This design was run with a modified .lib file in place of the original IHP SG13G2 PDK's. Gate delays, capacitances and power were changed (see the excerpt below), so these are not the results of the original IHP SG13G2. The PDK's .lef, .gds and wire RC files are unchanged.

===== src/rtl/ctrl_xfer_pipe.sv =====
// EX/MEM control-transfer record pipeline feeding the hazard unit, with a
// RUN/DRAIN squash state machine and saturating flush / taken-transfer counters.
module ctrl_xfer_pipe #(
  parameter int CNT_W = 16
) (
  input  logic             CLK,
  input  logic             RST,
  input  logic             en,
  input  logic             id_valid,
  input  logic             id_jal,
  input  logic             id_jreg,
  input  logic             id_jump,
  input  logic             id_bne,
  input  logic             id_beq,
  input  logic             ex_zero,
  input  logic             flush,
  output logic             mem_jal,
  output logic             mem_jreg,
  output logic             mem_jump,
  output logic             mem_bne,
  output logic             mem_beq,
  output logic             mem_zero,
  output logic             mem_valid,
  output logic             mem_taken,
  output logic [CNT_W-1:0] flush_cnt,
  output logic [CNT_W-1:0] xfer_cnt
);

  typedef enum logic {
    ST_RUN   = 1'b0,
    ST_DRAIN = 1'b1
  } state_e;

  localparam int FL_BEQ  = 0;
  localparam int FL_BNE  = 1;
  localparam int FL_JUMP = 2;
  localparam int FL_JREG = 3;
  localparam int FL_JAL  = 4;

  state_e           state_q;
  logic             ex_valid_q;
  logic [4:0]       ex_flags_q;
  logic             mem_valid_q;
  logic [4:0]       mem_flags_q;
  logic             mem_zero_q;
  logic [CNT_W-1:0] flush_cnt_q;
  logic [CNT_W-1:0] xfer_cnt_q;

  logic             ex_valid_d;
  logic [4:0]       ex_flags_d;
  logic             mem_zero_d;
  logic             taken;
  logic             flush_cnt_full;
  logic             xfer_cnt_full;

  // A stage loaded invalid carries no flags, so downstream logic can trust flags alone.
  always_comb begin
    ex_valid_d = 1'b0;
    ex_flags_d = 5'b0;
    if (state_q == ST_RUN && id_valid) begin
      ex_valid_d = 1'b1;
      ex_flags_d = {id_jal, id_jreg, id_jump, id_bne, id_beq};
    end
  end

  assign mem_zero_d = ex_zero & (ex_flags_q[FL_BEQ] | ex_flags_q[FL_BNE]);

  assign taken = mem_valid_q & (mem_flags_q[FL_JAL] | mem_flags_q[FL_JREG] |
                                mem_flags_q[FL_JUMP] |
                                (mem_flags_q[FL_BEQ] & mem_zero_q) |
                                (mem_flags_q[FL_BNE] & ~mem_zero_q));

  assign flush_cnt_full = &flush_cnt_q;
  assign xfer_cnt_full  = &xfer_cnt_q;

  always_ff @(posedge CLK) begin
    if (RST) begin
      state_q     <= ST_RUN;
      ex_valid_q  <= 1'b0;
      ex_flags_q  <= 5'b0;
      mem_valid_q <= 1'b0;
      mem_flags_q <= 5'b0;
      mem_zero_q  <= 1'b0;
      flush_cnt_q <= '0;
      xfer_cnt_q  <= '0;
    end else begin
      if (flush && !flush_cnt_full) begin
        flush_cnt_q <= flush_cnt_q + CNT_W'(1);
      end
      if (taken && !xfer_cnt_full) begin
        xfer_cnt_q <= xfer_cnt_q + CNT_W'(1);
      end

      if (flush) begin
        state_q     <= ST_DRAIN;
        ex_valid_q  <= 1'b0;
        ex_flags_q  <= 5'b0;
        mem_valid_q <= 1'b0;
        mem_flags_q <= 5'b0;
        mem_zero_q  <= 1'b0;
      end else if (en) begin
        // In DRAIN the decode slot is wrong-path, so ex_valid_d squashes it.
        state_q     <= ST_RUN;
        ex_valid_q  <= ex_valid_d;
        ex_flags_q  <= ex_flags_d;
        mem_valid_q <= ex_valid_q;
        mem_flags_q <= ex_flags_q;
        mem_zero_q  <= mem_zero_d;
      end
    end
  end

  assign mem_valid = mem_valid_q;
  assign mem_jal   = mem_flags_q[FL_JAL];
  assign mem_jreg  = mem_flags_q[FL_JREG];
  assign mem_jump  = mem_flags_q[FL_JUMP];
  assign mem_bne   = mem_flags_q[FL_BNE];
  assign mem_beq   = mem_flags_q[FL_BEQ];
  assign mem_zero  = mem_zero_q;
  assign mem_taken = taken;
  assign flush_cnt = flush_cnt_q;
  assign xfer_cnt  = xfer_cnt_q;

endmodule


===== config.mk =====
export PLATFORM = ihp-sg13g2
export DESIGN_NAME = ctrl_xfer_pipe
export DESIGN_NICKNAME = d
export VERILOG_FILES = /design/src/rtl/ctrl_xfer_pipe.sv
export SDC_FILE = /design/constraint.sdc
export NUM_CORES = 1
export LEC_CHECK = 0
export ABC_AREA = 1
export CAP_MARGIN = 0
export CORE_MARGIN = 20
export CORE_UTILIZATION = 60
export CTS_CLUSTER_SIZE = 8
export DETAILED_ROUTE_END_ITERATION = 6
export DONT_BUFFER_PORTS = 1
export LIB_FILES = /design/modified/sg13g2_stdcell_typ_1p20V_25C.lib
export PLACE_DENSITY = 0.79
export SYNTH_ARGS = -nofsm -noshare
export SYNTH_HDL_FRONTEND = slang
export SYNTH_SLANG_ARGS = --single-unit

===== constraint.sdc =====
create_clock -name CLK -period 1.8 [get_ports CLK]
set_input_delay 0.18 -clock CLK [delete_from_list [all_inputs] [get_ports CLK]]
set_output_delay 0.18 -clock CLK [all_outputs]
set_load 0.01 [all_outputs]

===== ihp-sg13g2_excerpts/config.mk =====
# From ihp-sg13g2/config.mk (excerpt)
# A value set with ?= is a default, which the design's own settings replace.
export DONT_USE_CELLS += \
sg13g2_lgcp_1 \
sg13g2_sighold \
sg13g2_slgcp_1 \
sg13g2_dfrbp_2
export IO_PLACER_V ?= Metal2
export IO_PLACER_H ?= Metal3
export CORE_MARGIN ?= 17.5
export PLACE_DENSITY ?= 0.65
export MIN_ROUTING_LAYER    ?= Metal2
export MAX_ROUTING_LAYER    ?= Metal5

===== ihp-sg13g2_excerpts/tech.lef =====
# From ihp-sg13g2/lef/sg13g2_tech.lef (excerpt)
LAYER Metal2
  TYPE ROUTING ;
  DIRECTION VERTICAL ;
  PITCH 0.48 ;
  WIDTH 0.20 ;
END Metal2
LAYER Metal3
  TYPE ROUTING ;
  DIRECTION HORIZONTAL ;
  PITCH 0.42 ;
  WIDTH 0.20 ;
END Metal3
LAYER Metal4
  TYPE ROUTING ;
  DIRECTION VERTICAL ;
  PITCH 0.48 ;
  WIDTH 0.20 ;
END Metal4
LAYER Metal5
  TYPE ROUTING ;
  DIRECTION HORIZONTAL ;
  PITCH 0.42 ;
  WIDTH 0.20 ;
END Metal5
# From ihp-sg13g2/lef/sg13g2_stdcell.lef (excerpt)
SITE CoreSite
  CLASS CORE ;
  SIZE 0.48 BY 3.78 ;
END CoreSite

===== ihp-sg13g2_excerpts/setRC.tcl =====
# From ihp-sg13g2/setRC.tcl (excerpt)
# Resistance in kohm and capacitance in pF, per um of wire. Final timing uses extracted values instead.
set_layer_rc -layer Metal2 -resistance 2.53519E-03 -capacitance 1.69121E-04
set_layer_rc -layer Metal3 -resistance 1.54329E-03 -capacitance 1.82832E-04
set_layer_rc -layer Metal4 -resistance 6.31424E-04 -capacitance 1.66454E-04
set_layer_rc -layer Metal5 -resistance 6.84051E-04 -capacitance 8.57431E-05
set_wire_rc -signal -resistance 2.07259E-03 -capacitance 1.73072E-04
set_wire_rc -clock -resistance 2.48603E-03 -capacitance 1.44812E-04

===== ihp-sg13g2_excerpts/modified/cells.lib =====
/* modified .lib: these are not the original PDK's values */
/* An excerpt, not the whole library; the values are the modified ones that the flow read. Cells:
   for some kinds of gate, the type with the most instances after synthesis of run 1. Some cells of
   the worst setup path after layout of run 1 are included. Delay tables are given for some arcs of
   that path, cut to the rows and columns near its slews and loads. The other tables are samples,
   cut to their first index points. Other cells, attributes and tables are omitted. */
/* /design/modified/sg13g2_stdcell_typ_1p20V_25C.lib (modified) */
library (sg13g2_stdcell_typ_1p20V_25C) {
  delay_model : table_lookup;
  capacitive_load_unit (1,pf);
  leakage_power_unit : "1pW";
  time_unit : "1ns";
  voltage_unit : "1V";
  nom_voltage : 1.2;
  power_lut_template (POWER_7x7ds1) {
    variable_1 : input_transition_time;
    variable_2 : total_output_net_capacitance;
  }
  lu_table_template (TIMING_DELAY_7x7ds1) {
    variable_1 : input_net_transition;
    variable_2 : total_output_net_capacitance;
  }
  power_lut_template (passive_POWER_7x1ds1) {
    variable_1 : input_transition_time;
  }
  cell (sg13g2_a21oi_1) {
    area : 9.072;
    cell_leakage_power : 139.662;
    pin (Y) {
      direction : "output";
      function : "!((A1*A2)+B1)";
      timing () {
        related_pin : "A1";
        timing_sense : negative_unate;
        timing_type : combinational;
        cell_rise (TIMING_DELAY_7x7ds1) {
          index_1 ("0.0186, 0.0966");
          index_2 ("0.001, 0.0234, 0.039");
          values ( \
            "0.0539467, 0.205508, 0.309046", \
            "0.083545, 0.242836, 0.346862" \
          );
        }
      }
    }
    pin (A1) {
      direction : "input";
      capacitance : 0.00310434;
    }
    pin (A2) {
      direction : "input";
      capacitance : 0.00314097;
    }
    pin (B1) {
      direction : "input";
      capacitance : 0.00296464;
    }
  }
  cell (sg13g2_buf_1) {
    area : 7.2576;
    pin (X) {
      direction : "output";
      function : "A";
      timing () {
        related_pin : "A";
        timing_sense : positive_unate;
        timing_type : combinational;
        cell_fall (TIMING_DELAY_7x7ds1) {
          index_1 ("0.0186, 0.0966, 0.174, 0.3294");
          index_2 ("0.001, 0.0234");
          values ( \
            "0.0469015, 0.096023", \
            "0.0760784, 0.126501", \
            "0.0938247, 0.145483", \
            "0.118125, 0.173184" \
          );
        }
      }
    }
    pin (A) {
      direction : "input";
      capacitance : 0.00233129;
    }
  }
  cell (sg13g2_buf_2) {
    area : 9.072;
    cell_leakage_power : 190.622;
    pin (X) {
      direction : "output";
      function : "A";
    }
    pin (A) {
      direction : "input";
      capacitance : 0.00269784;
    }
  }
  cell (sg13g2_dfrbpq_1) {
    area : 48.9888;
    cell_leakage_power : 1056.77;
    pin (Q) {
      direction : "output";
      function : "IQ";
    }
    pin (CLK) {
      direction : "input";
      capacitance : 0.00249271;
      internal_power () {
        rise_power (passive_POWER_7x1ds1) {
          index_1 ("0.0186, 0.0966");
          values ( \
            "0.0082851, 0.00799537" \
          );
        }
      }
    }
    pin (D) {
      direction : "input";
      capacitance : 0.00127766;
    }
    pin (RESET_B) {
      direction : "input";
      capacitance : 0.00457799;
    }
    ff (IQ,IQN) {
      clear : "RESET_B'";
      clocked_on : "CLK";
      next_state : "D";
    }
  }
  cell (sg13g2_dfrbpq_2) {
    area : 50.8032;
    pin (Q) {
      direction : "output";
      function : "IQ";
      timing () {
        related_pin : "CLK";
        timing_sense : non_unate;
        timing_type : rising_edge;
        cell_rise (TIMING_DELAY_7x7ds1) {
          index_1 ("0.0186, 0.0966");
          index_2 ("0.001, 0.0468");
          values ( \
            "0.190926, 0.272739", \
            "0.233732, 0.315535" \
          );
        }
      }
    }
    pin (CLK) {
      direction : "input";
      capacitance : 0.00250115;
    }
    pin (D) {
      direction : "input";
      capacitance : 0.00128095;
    }
    pin (RESET_B) {
      direction : "input";
      capacitance : 0.00461765;
    }
    ff (IQ,IQN) {
      clear : "RESET_B'";
      clocked_on : "CLK";
      next_state : "D";
    }
  }
  cell (sg13g2_inv_1) {
    area : 5.4432;
    cell_leakage_power : 129.157;
    pin (Y) {
      direction : "output";
      function : "!(A)";
      timing () {
        related_pin : "A";
        timing_sense : negative_unate;
        timing_type : combinational;
        cell_rise (TIMING_DELAY_7x7ds1) {
          index_1 ("0.0186, 0.0966, 0.174");
          index_2 ("0.001, 0.0234");
          values ( \
            "0.0191252, 0.0789541", \
            "0.0370451, 0.118462", \
            "0.0459971, 0.149758" \
          );
        }
      }
      internal_power () {
        related_pin : "A";
        rise_power (POWER_7x7ds1) {
          index_1 ("0.0186, 0.0966, 0.174");
          index_2 ("0.001, 0.0234, 0.039");
          values ( \
            "0.00138172, 0.0017768, 0.00177137", \
            "0.00138131, 0.00155687, 0.00162663", \
            "0.00154827, 0.00150619, 0.00154833" \
          );
        }
      }
    }
    pin (A) {
      direction : "input";
      capacitance : 0.00252336;
    }
  }
  cell (sg13g2_nand2b_1) {
    area : 9.072;
    pin (Y) {
      direction : "output";
      function : "!(!A_N*B)";
      timing () {
        related_pin : "B";
        timing_sense : negative_unate;
        timing_type : combinational;
        cell_rise (TIMING_DELAY_7x7ds1) {
          index_1 ("0.0186, 0.0966");
          index_2 ("0.001, 0.0234");
          values ( \
            "0.0282492, 0.0977262", \
            "0.0565263, 0.144534" \
          );
        }
      }
    }
    pin (A_N) {
      direction : "input";
      capacitance : 0.00237671;
    }
    pin (B) {
      direction : "input";
      capacitance : 0.00320689;
    }
  }
  cell (sg13g2_nand3_1) {
    area : 9.072;
    cell_leakage_power : 164.779;
    pin (Y) {
      direction : "output";
      function : "!(A*B*C)";
      internal_power () {
        related_pin : "C";
        rise_power (POWER_7x7ds1) {
          index_1 ("0.0186, 0.0966");
          index_2 ("0.001, 0.0234");
          values ( \
            "0.00237494, 0.00238697", \
            "0.00216054, 0.00227923" \
          );
        }
      }
    }
    pin (A) {
      direction : "input";
      capacitance : 0.00305256;
    }
    pin (B) {
      direction : "input";
      capacitance : 0.00319006;
    }
    pin (C) {
      direction : "input";
      capacitance : 0.00315792;
    }
  }
  cell (sg13g2_nor2_1) {
    area : 7.2576;
    cell_leakage_power : 133.507;
    pin (Y) {
      direction : "output";
      function : "!(A+B)";
      timing () {
        related_pin : "A";
        timing_sense : negative_unate;
        timing_type : combinational;
        cell_rise (TIMING_DELAY_7x7ds1) {
          index_1 ("0.0186, 0.0966");
          index_2 ("0.001, 0.0234");
          values ( \
            "0.0583076, 0.240355", \
            "0.0911987, 0.283616" \
          );
        }
      }
    }
    pin (A) {
      direction : "input";
      capacitance : 0.003588;
    }
    pin (B) {
      direction : "input";
      capacitance : 0.00344449;
    }
  }
  cell (sg13g2_o21ai_1) {
    area : 9.072;
    cell_leakage_power : 151.968;
    pin (Y) {
      direction : "output";
      function : "!((A1+A2)*B1)";
      timing () {
        related_pin : "A1";
        timing_sense : negative_unate;
        timing_type : combinational;
        cell_rise (TIMING_DELAY_7x7ds1) {
          index_1 ("0.0186, 0.0966, 0.174");
          index_2 ("0.001, 0.0234, 0.039");
          values ( \
            "0.0962518, 0.322023, 0.476617", \
            "0.137302, 0.368686, 0.523688", \
            "0.163993, 0.408622, 0.564191" \
          );
        }
      }
    }
    pin (A1) {
      direction : "input";
      capacitance : 0.00289953;
    }
    pin (A2) {
      direction : "input";
      capacitance : 0.00287292;
    }
    pin (B1) {
      direction : "input";
      capacitance : 0.00276028;
    }
  }
  cell (sg13g2_tiehi) {
    area : 7.2576;
    cell_leakage_power : 131.81;
    pin (L_HI) {
      direction : "output";
      function : "1";
    }
  }
  cell (sg13g2_xnor2_1) {
    area : 14.5152;
    cell_leakage_power : 270.726;
    pin (Y) {
      direction : "output";
      function : "!(A^B)";
      timing () {
        related_pin : "A";
        timing_sense : non_unate;
        timing_type : combinational;
        cell_rise (TIMING_DELAY_7x7ds1) {
          index_1 ("0.0186, 0.0966");
          index_2 ("0.001, 0.0234, 0.039");
          values ( \
            "0.056028, 0.192007, 0.284637", \
            "0.0843959, 0.22514, 0.318145" \
          );
        }
      }
    }
    pin (A) {
      direction : "input";
      capacitance : 0.00517205;
    }
    pin (B) {
      direction : "input";
      capacitance : 0.00468125;
    }
  }
}

The following results are with the modified .lib, not the original.
* Use of the excerpt's cells after synthesis of run 1
Instances and area:
- inv_1 | count 59, total area 321.1 um^2
- nand3_1 | count 47, total area 426.4 um^2
- dfrbpq_1 | count 46, total area 2253.5 um^2
- a21oi_1 | count 19, total area 172.4 um^2
- nand2b_1 | count 19, total area 172.4 um^2
- nor2_1 | count 15, total area 108.9 um^2
- xnor2_1 | count 8, total area 116.1 um^2
- o21ai_1 | count 5, total area 45.4 um^2
- buf_2 | count 4, total area 36.3 um^2
- buf_1 | count 3, total area 21.8 um^2
- tiehi | count 1, total area 7.3 um^2
- types not in the excerpt (13) | count 85, total area 819.9 um^2
- all cells | count 311, total area 4501.3 um^2

* Slew, load and delay along the final worst setup path of run 1
With extracted wires. A load is pins plus wire; the timer also models wire resistance, so a delay can differ from the table's value at that load.
Start of the path: path kind register to register, clock arrival at the launching flip-flop 0.1932 ns
Arcs:
- dfrbpq_2 | arc CLK to Q, edge in and out rise to rise, wire delay to the input 0.0000 ns, input transition 0.0401 ns, fanout 2, output load 0.0095 pF, cell delay 0.2178 ns, arrival at the output 0.4110 ns
- nand3_1 | arc C to Y, edge in and out rise to fall, wire delay to the input 0.0001 ns, input transition 0.0385 ns, fanout 2, output load 0.0060 pF, cell delay 0.1016 ns, arrival at the output 0.5127 ns
- inv_1 | arc A to Y, edge in and out fall to rise, wire delay to the input 0.0000 ns, input transition 0.0838 ns, fanout 1, output load 0.0054 pF, cell delay 0.0494 ns, arrival at the output 0.5621 ns
- nand4_1 | arc A to Y, edge in and out rise to fall, wire delay to the input 0.0001 ns, input transition 0.0384 ns, fanout 3, output load 0.0104 pF, cell delay 0.1511 ns, arrival at the output 0.7133 ns
- inv_1 | arc A to Y, edge in and out fall to rise, wire delay to the input 0.0000 ns, input transition 0.1681 ns, fanout 1, output load 0.0059 pF, cell delay 0.0675 ns, arrival at the output 0.7808 ns
- nand4_1 | arc A to Y, edge in and out rise to fall, wire delay to the input 0.0001 ns, input transition 0.0526 ns, fanout 2, output load 0.0103 pF, cell delay 0.1558 ns, arrival at the output 0.9367 ns
- inv_2 | arc A to Y, edge in and out fall to rise, wire delay to the input 0.0001 ns, input transition 0.1620 ns, fanout 2, output load 0.0092 pF, cell delay 0.0564 ns, arrival at the output 0.9932 ns
- nand4_1 | arc A to Y, edge in and out rise to fall, wire delay to the input 0.0001 ns, input transition 0.0449 ns, fanout 2, output load 0.0058 pF, cell delay 0.1135 ns, arrival at the output 1.1067 ns
- inv_1 | arc A to Y, edge in and out fall to rise, wire delay to the input 0.0000 ns, input transition 0.1211 ns, fanout 1, output load 0.0059 pF, cell delay 0.0594 ns, arrival at the output 1.1661 ns
- nand4_1 | arc A to Y, edge in and out rise to fall, wire delay to the input 0.0001 ns, input transition 0.0460 ns, fanout 2, output load 0.0077 pF, cell delay 0.1300 ns, arrival at the output 1.2962 ns
- buf_1 | arc A to X, edge in and out fall to fall, wire delay to the input 0.0001 ns, input transition 0.1417 ns, fanout 2, output load 0.0090 pF, cell delay 0.1046 ns, arrival at the output 1.4008 ns
- buf_2 | arc A to X, edge in and out fall to fall, wire delay to the input 0.0001 ns, input transition 0.0355 ns, fanout 7, output load 0.0372 pF, cell delay 0.1041 ns, arrival at the output 1.5050 ns
- nand2b_1 | arc B to Y, edge in and out fall to rise, wire delay to the input 0.0008 ns, input transition 0.0616 ns, fanout 2, output load 0.0099 pF, cell delay 0.0756 ns, arrival at the output 1.5815 ns
- nand3_1 | arc C to Y, edge in and out rise to fall, wire delay to the input 0.0001 ns, input transition 0.0643 ns, fanout 1, output load 0.0047 pF, cell delay 0.1030 ns, arrival at the output 1.6846 ns
- inv_1 | arc A to Y, edge in and out fall to rise, wire delay to the input 0.0000 ns, input transition 0.0775 ns, fanout 1, output load 0.0025 pF, cell delay 0.0376 ns, arrival at the output 1.7223 ns
At the end point: arrival time 1.7223 ns, required time 1.8624 ns, slack 0.1402 ns

The following results are with the modified .lib, not the original.
==> results of run 1 <==
## registers in the layout, summed over array words and instances, names as in the netlist
signal and cells:
xfer_cnt 16, ex_flags_q 5, flush_cnt 16, state_q 1, mem_valid 1, mem_zero 1
ex_valid_q 1, mem_flags_q 5
## timing repair
item                                    in CTS  in global routing
setup buffers                                0                  9
gates resized for setup                      0                  6
endpoints found under the setup margin       0                 24
## synthesized netlist by cell type, drive strengths merged
library cell,count
buf,12
xnor2,8
inv,63
nor2,15
a22oi,5
nand2b,20
nor4,1
dfrbpq,46
nand3b,4
o21ai,5
a21oi,22
nand2,49
nand3,47
xor2,2
tiehi,1
nor2b,2
nand4,9
## report_power, final
part	total [mW]	internal [mW]	switching, mW
registers	1.06	1.05	0.00680
clock network	0.359	0.156	0.203
logic	0.0589	0.0174	0.0414
## metal layers
metal | share of wire (%) | up-vias | GRT usage, %
Metal5 | 0 | - | 0
Metal2 | 55 | 868 | 18.9
Metal1 | - | 1128 | -
Metal4 | 3.6 | 0 | 0
Metal3 | 41 | 49 | 9.82
## cell families (layout without fill, tap and decap cells)
family                 Yosys count  in the layout
AND/OR/NAND/NOR                147            147
XOR/XNOR                        10             10
buffers and inverters           75            108
flip-flops                      46             46
other                            1             46
AO/OA/AOI/OAI                   32             32
## through the flow
step	total power [mW]	setup WS [ps]	instance area, µm²	TNS [ps]
after floorplan	1.12	112	4830	0
final	1.47	140	5090	0
after global routing	1.53	-55.3	5090	-534
after CTS	1.48	82.9	5010	0
after global placement	1.12	116	4860	0
after detailed placement	1.12	108	4860	0
## how the worst min path moves through the flow
stage                    start       endpoint  cells after the start
floorplan           ex_valid_q      mem_valid                      2
global placement           RST  flush_cnt[10]                      1
detailed placement         RST  flush_cnt[10]                      1
CTS                        RST  flush_cnt[10]                      1
global route               RST  flush_cnt[10]                      1
finish                     RST  flush_cnt[10]                      1
## critical path: stages (launching register included)
cell	delay, ps
dfrbpq_2	220
nand3_1	100
inv_1	50
nand4_1	150
inv_1	70
nand4_1	160
inv_2	60
nand4_1	110
inv_1	60
nand4_1	130
buf_1	100
buf_2	100
nand2b_1	80
nand3_1	100
inv_1	40
## cell type report
cell class | instances | area (µm²) | share of cell area [%]
Clock buffer | 11 | 149 | 2.92
Inverter | 63 | 350 | 6.88
Multi-Input combinational cell | 189 | 1750 | 34.3
Sequential cell | 46 | 2260 | 44.3
Tie cell | 46 | 334 | 6.56
Timing Repair Buffer | 34 | 256 | 5.02
==> results.yml, run 1 <==
timing:
  fmax_mhz: 602
  fin_skew_ps: 6.36
  tightest_slew_ps: 252
  timing.hold.ws_ps: 39.9
  min_period_over_period_pct: 92.2
  fanout_violations: 0
  slew_violations: 0
  finalHoldViolations: 0
  final-setup-viol-count: 0
  fin_crit_ps: 1660
  slew-limit-headroom_pct: 90.0
cells_and_area:
  drive_above_1_share_pct: 8.48
  fin_nets: 400
  fillCellCount: 394
  final_common_cell: "inv_1"
  diodes: 0
  layout_common_cells: "59 x inv_1, 47 x nand3_1, 46 x tiehi"
  layout.cells.non_filler: 389
  syn2layout_area_growth_pct: 13.1
  postLayoutCoreUtil_pct: 70.9
die:
  die_y_um: 127
  rows: 22
  boundaryPins: 51
  start_util_pct: 62.7
  die_area_um2: 16000
  die_x_um: 127
  core-area_um2: 7190
  num_tap_cells: 0
routing:
  viasPerCell: 5.26
  avgRoutedWirePerCell_um: 20.2
  drc_errors: 0
  wl_metal4_um: 279
  wl_metal3_mm: 3.22
  ant_nets: 0
  wl_mm: 7.86
  num_vias: 2045
  first_pass_iters: 4
  metal2Wirelength_mm: 4.36
  drtIter0Drc: 106
grt:
  track_usage_pct: 6.88
  first_global_vias: 1979
  grt_max_degree: 21
  antenna_found_initial: 0
  grt_overflow_total: 0
  grt_first_pass_wirelength_mm: 12.3
power_and_ir_drop:
  ir_worst_vdd_mv: 2.77
  leakagePower_nw: 291
  power-per-cell-area_nw_per_um2: 289
yosys:
  synth_comb_area_leader: "simple AND/OR/NAND/NOR gates"
  synth-compound-area-share_pct: 7.01
  ys_seq_area_share_pct: 50.1
  muxShareOfSynthArea_pct: 0
  yosysWarnings: 1
  synth_top_area_share_pct: 50.1
  syn_area_um2: 4500
  yosysTopAreaCell: "dfrbpq_1"
  synthTopCellsByArea: "dfrbpq_1 50%, nand3_1 9.5%, inv_1 7.1%"
  synth-seq-cells: 46
  synthSimpleGateAreaFrac_pct: 28.5
  ys_types: 24
  synth-xor-area-share_pct: 3.22
  avgSynthCellArea_um2: 14.5
  netlist_instances: 311
setup_path:
  regToRegEndpoint: "flush_cnt[4]"
  crit_end: "flush_cnt[4]"
  worstPathRequired_ps: 1860
  cp-end-kind: "register"
  rrSetupSlack_ps: 140
  cp-startpoint: "flush_cnt[0]"
  cp_data_arrival_time_ps: 1720
  critPathMaxFanout: 7
  ff2ff_path_depth: 14
  reg2reg_from: "flush_cnt[0]"
  crit_type: "register to register"
  start_kind: "register"
cts:
  clock-root-buffer: "buf_4"
  numCtsBuffers: 9
  clkTransAtPathRegs_ps: 40
  clock-sinks: 46
  cts_tree: "done"
  htree_levels: 3
  cts_hold_buf: 0
  clkLatencyLatePin_ps: 190
  cts_max_path_buffers: 2
place:
  gp_congestion: 0.495
  hpwl_mm: 6.17
  dp.cells: 369
  portBuffers: 0
min_path:
  hp-class: "input pin to register"
outcome:
  outcome: "finished clean"
job:
  max_cap_violations: 0
Note: power is estimated with default switching activity, not from simulation.
==> run 2: changes to the inputs <==
Settings changed: ABC_AREA 1 to unset.
Clock period 1.8 ns to 1.57 ns, I/O delays scaled along.
The following results are with the modified .lib, not the original.
==> results.yml, run 2 <==
outcome:
  outcome: "finished clean"
grt:
  first_global_vias: 1786
  grt_overflow_total: 0
  grt_max_degree: 35
  track_usage_pct: 6.66
  antenna_found_initial: 0
  grt_first_pass_wirelength_mm: 11.4
yosys:
  syn_area_um2: 4080
  yosysTopAreaCell: "dfrbpq_1"
  synth-xor-area-share_pct: 5.69
  netlist_instances: 241
  synth_top_area_share_pct: 55.2
  synthTopCellsByCount: "46 x dfrbpq_1, 29 x a21oi_1, 29 x nand2_1, 25 x nor2_1, 15 x nand3_1"
  synth-compound-area-share_pct: 8.44
  synthTopCellsByArea: "dfrbpq_1 55%, a21oi_1 6.4%, nand2_1 5.2%"
  synth-seq-cells: 46
  yosys_most_used_dff: "dfrbpq_1"
  avgSynthCellArea_um2: 16.9
  yosysMostFrequentCell: "dfrbpq_1"
  synthSimpleGateAreaFrac_pct: 27.0
  synth_comb_area_leader: "simple AND/OR/NAND/NOR gates"
  yosysWarnings: 1
  ys_types: 28
  ys_seq_area_share_pct: 55.2
  muxShareOfSynthArea_pct: 0.444
setup_path:
  crit_chain: "nand4_1 -> nor3_2 -> a21o_1 -> nor2_1 -> nor3_1"
  cp-startpoint: "xfer_cnt[10]"
  cp_data_arrival_time_ps: 1500
  rrSetupSlack_ps: 100
  start_kind: "register"
  regToRegEndpoint: "xfer_cnt[4]"
  critPathMaxFanout: 8
  reg2reg_from: "xfer_cnt[10]"
  crit_end: "xfer_cnt[4]"
  cp_slowest_stage_delay_ps: 280
  crit_type: "register to register"
  slowest_stage: "a21o_1"
  worstPathRequired_ps: 1600
  ff2ff_path_depth: 5
  cp-end-kind: "register"
routing:
  avgRoutedWirePerCell_um: 22.7
  first_pass_iters: 4
  ant_nets: 0
  drtIter0Drc: 114
  num_vias: 1814
  viasPerCell: 5.72
  drc_errors: 0
  wl_mm: 7.20
place:
  hpwl_mm: 5.42
  gp_congestion: 0.518
  portBuffers: 0
cells_and_area:
  register_area_um2: 2250
  fillCellCount: 300
  fin_nets: 328
  syn2layout_area_growth_pct: 15.9
  multiInputGateArea_um2: 1720
  postLayoutCoreUtil_pct: 72.6
  drive_above_1_share_pct: 6.94
  diodes: 0
  layout_common_cells: "46 x dfrbpq_1, 46 x tiehi, 29 x nand2_1, 29 x a21oi_1, 27 x buf_1"
die:
  die_y_um: 123
  start_util_pct: 62.7
  num_tap_cells: 0
  boundaryPins: 51
  rows: 21
  die_area_um2: 15000
  core-area_um2: 6520
  die_x_um: 123
timing:
  final-setup-viol-count: 0
  slew-limit-headroom_pct: 85.4
  timing.hold.ws_ps: 30.8
  slew_violations: 0
  finalHoldViolations: 0
  fin_skew_ps: 6.80
  fanout_violations: 0
  fin_crit_ps: 1470
  fmax_mhz: 681
  min_period_over_period_pct: 93.5
  tightest_slew_ps: 366
power_and_ir_drop:
  ir_worst_vdd_mv: 2.19
  leakagePower_nw: 261
  power-per-cell-area_nw_per_um2: 347
  total_power_mw: 1.64
cts:
  clock-sinks: 46
  clkTransAtPathRegs_ps: 40
  clkLatencyLatePin_ps: 200
  cts_max_path_buffers: 2
  cts_tree: "done"
  numCtsBuffers: 9
  htree_levels: 3
  clock-root-buffer: "buf_4"
min_path:
  hp-class: "input pin to register"
job:
  max_cap_violations: 0
-- run 2: logic make-up (layout without fill, tap and decap cells) --
logic type                after synthesis  after routing
buffers and inverters                  20             51
xor gates and xnor gates               16             16
and+or+nand+nor                       120            120
AOI/OAI and AO/OA                      37             37
other                                   1             46
DFF                                    46             46
muxes                                   1              1
-- run 2: repair_timing --
item	in CTS	in global routing
setup endpoints to repair	0	10
resized for setup	0	3
hold buffers	0	0
setup buffers	0	5
-- run 2: how the worst min path moves through the flow --
stage           from      end  cells after the start
6_report         RST  state_q                      1
5_1_grt          RST  state_q                      1
4_1_cts          RST  state_q                      1
3_5_place_dp     RST  state_q                      1
3_3_place_gp     RST  state_q                      1
2_1_floorplan  flush  state_q                      2
-- run 2: metrics by stage --
stage	TNS, ps	setup slack [ps]	cells	area (µm²)
floorplan	0	64.3	286	4410
global placement	0	148	301	4520
detailed placement	0	35.9	301	4520
CTS	0	17.2	312	4670
global route	-45.4	-31.7	317	4730
finish	0	102	317	4730
-- run 2: layout make-up --
cell class / count / share of cell area (%)
flip-flops and latches: 46 / 47.6
clock buffers: 11 / 3.14
repair buffers: 29 / 4.52
tie cells: 46 / 7.06
multi-input cells: 174 / 36.4
inverters: 11 / 1.27
-- run 2: per-layer routing --
metal / routed length (µm) / GRT usage (%) / up-vias
Metal3: 2970 / 9.61 / 37
Metal2: 4020 / 18.1 / 805
Metal5: 3 / 0 / -
Metal1: - / - / 970
Metal4: 202 / 0 / 2
-- run 2: critical path, delay by kind of cell, from the launching register on --
family | cells | cell delay, ps
flops | 1 | 270
simple gates | 4 | 760
compound gates | 1 | 280
-- run 2: power breakdown --
part           internal (mW)  switching (mW)
clock                  0.178           0.228
sequential              1.20         0.00328
combinational        0.00721          0.0289
total                   1.38           0.260
==> run 3: changes to the inputs <==
Settings changed: CELL_PAD_IN_SITES_DETAIL_PLACEMENT set to 0, CELL_PAD_IN_SITES_GLOBAL_PLACEMENT set to 2, CORE_UTILIZATION 60 to 40, PLACE_DENSITY 0.79 to unset, PLACE_DENSITY_LB_ADDON set to 0.15.
The following results are with the modified .lib, not the original.
==> results.yml, run 3 (same netlist as run 2, synthesis figures left out) <==
setup_path:
  slowest_stage: "dfrbpq_1"
  cp_slowest_stage_delay_ps: 300
  cp_data_arrival_time_ps: 1460
  cp-end-kind: "register"
  start_kind: "register"
  crit_chain: "nand2_1 -> nor4_2 -> nand3_1 -> and2_1 -> nor3_1"
  crit_type: "register to register"
  critPathMaxFanout: 6
  worstPathRequired_ps: 1610
cts:
  clock-sinks: 46
  clkTransAtPathRegs_ps: 40
  cts_hold_buf: 0
  numCtsBuffers: 9
  clock-root-buffer: "buf_4"
  cts_max_path_buffers: 2
  cts_tree: "done"
  htree_levels: 3
  clkLatencyLatePin_ps: 190
die:
  die_x_um: 141
  die_area_um2: 19900
  die_y_um: 141
  start_util_pct: 41.2
  boundaryPins: 51
  core-area_um2: 9910
  num_tap_cells: 0
  rows: 26
power_and_ir_drop:
  ir_worst_vdd_mv: 2.59
  leakagePower_nw: 731
  power-per-cell-area_nw_per_um2: 351
  total_power_mw: 1.65
place:
  placed_area_um2: 4540
  pre_cts_ws_ps: 94.6
  portBuffers: 0
  gp_congestion: 0.496
  hpwl_mm: 5.45
  dp.cells: 304
routing:
  viasPerCell: 5.46
  wl_metal4_um: 37
  metal2Wirelength_mm: 3.89
  first_pass_iters: 4
  drtIter0Drc: 74
  avgRoutedWirePerCell_um: 22.6
  drc_errors: 0
  num_vias: 1724
  wl_metal3_mm: 3.22
  ant_nets: 0
  wl_mm: 7.15
cells_and_area:
  drive_above_1_share_pct: 6.33
  diodes: 0
  fin_nets: 327
  postLayoutCoreUtil_pct: 47.5
  layout_common_cells: "46 x dfrbpq_1, 46 x tiehi, 29 x nand2_1, 29 x a21oi_1, 27 x buf_1"
  fillCellCount: 606
  layout.cells.non_filler: 316
  final_cell_area_um2: 4710
  syn2layout_area_growth_pct: 15.2
grt:
  grt_first_pass_wirelength_mm: 11.3
  antenna_found_initial: 0
  track_usage_pct: 5.06
  first_global_vias: 1778
  grt_overflow_total: 0
  grt_max_degree: 35
timing:
  fin_skew_ps: 2.77
  tightest_slew_ps: 367
  final-setup-viol-count: 0
  slew-limit-headroom_pct: 85.4
  tns_ps: 0
  finalHoldViolations: 0
  slew_violations: 0
  fmax_mhz: 700
  fin_crit_ps: 1430
  timing.hold.ws_ps: 27.0
  min_period_over_period_pct: 91.0
  rsz0062_at_grt: "no"
  fin_ws_ps: 141
  fanout_violations: 0
min_path:
  hp-class: "input pin to register"
job:
  max_cap_violations: 0
outcome:
  outcome: "finished clean"
run 3: cell count changes in the layout (fill, tap and decap cells not counted):
cell	before	now
a21o_1	1	0
buf_2	4	3
nor4_1	4	5
nor3_1	11	12
nor4_2	3	2
nor3_2	4	3
a21o_2	0	1
run 3: power by group:
part	internal (mW)	total (mW)	switching (mW)
clock	0.179	0.416	0.237
combinational	0.00704	0.0339	0.0269
sequential	1.20	1.20	0.00541
run 3: layout make-up:
class                           count  area [µm²]  area share, %
Timing Repair Buffer               28         205           4.36
Multi-Input combinational cell    174        1710           36.2
Tie cell                           46         334           7.09
Sequential cell                    46        2250           47.9
Inverter                           11        59.9           1.27
Clock buffer                       11         149           3.16
run 3: routing by layer:
layer	track usage (%)	share of wire [%]
Metal2	12.8	54
Metal3	8.00	45
Metal4	0	0.52
Metal5	0	0
run 3: path summary, 6_finish.rpt:
| check | startpoint | to | slack (ps) | depth (start not counted) |
|---|---|---|---|---|
| worst max-delay path | flush_cnt[0] | flush_cnt[14] | 140 | 5 |
| worst min register to register | ex_valid_q | mem_valid | 340 | 2 |
| worst min-delay path | RST | flush_cnt[15] | 30 | 1 |
| worst max register to register | flush_cnt[0] | flush_cnt[14] | 140 | 5 |
run 3: worst max-delay path: cells and delay by family (launching register included):
| family | cells | cell delay, ps |
|---|---|---|
| DFF | 1 | 300 |
| and+or+nand+nor | 5 | 960 |
run 3: what timing repair did:
item                       in CTS  in global routing
gates resized for setup         0                  2
setup buffers                   0                  1
setup endpoints to repair       0                  7
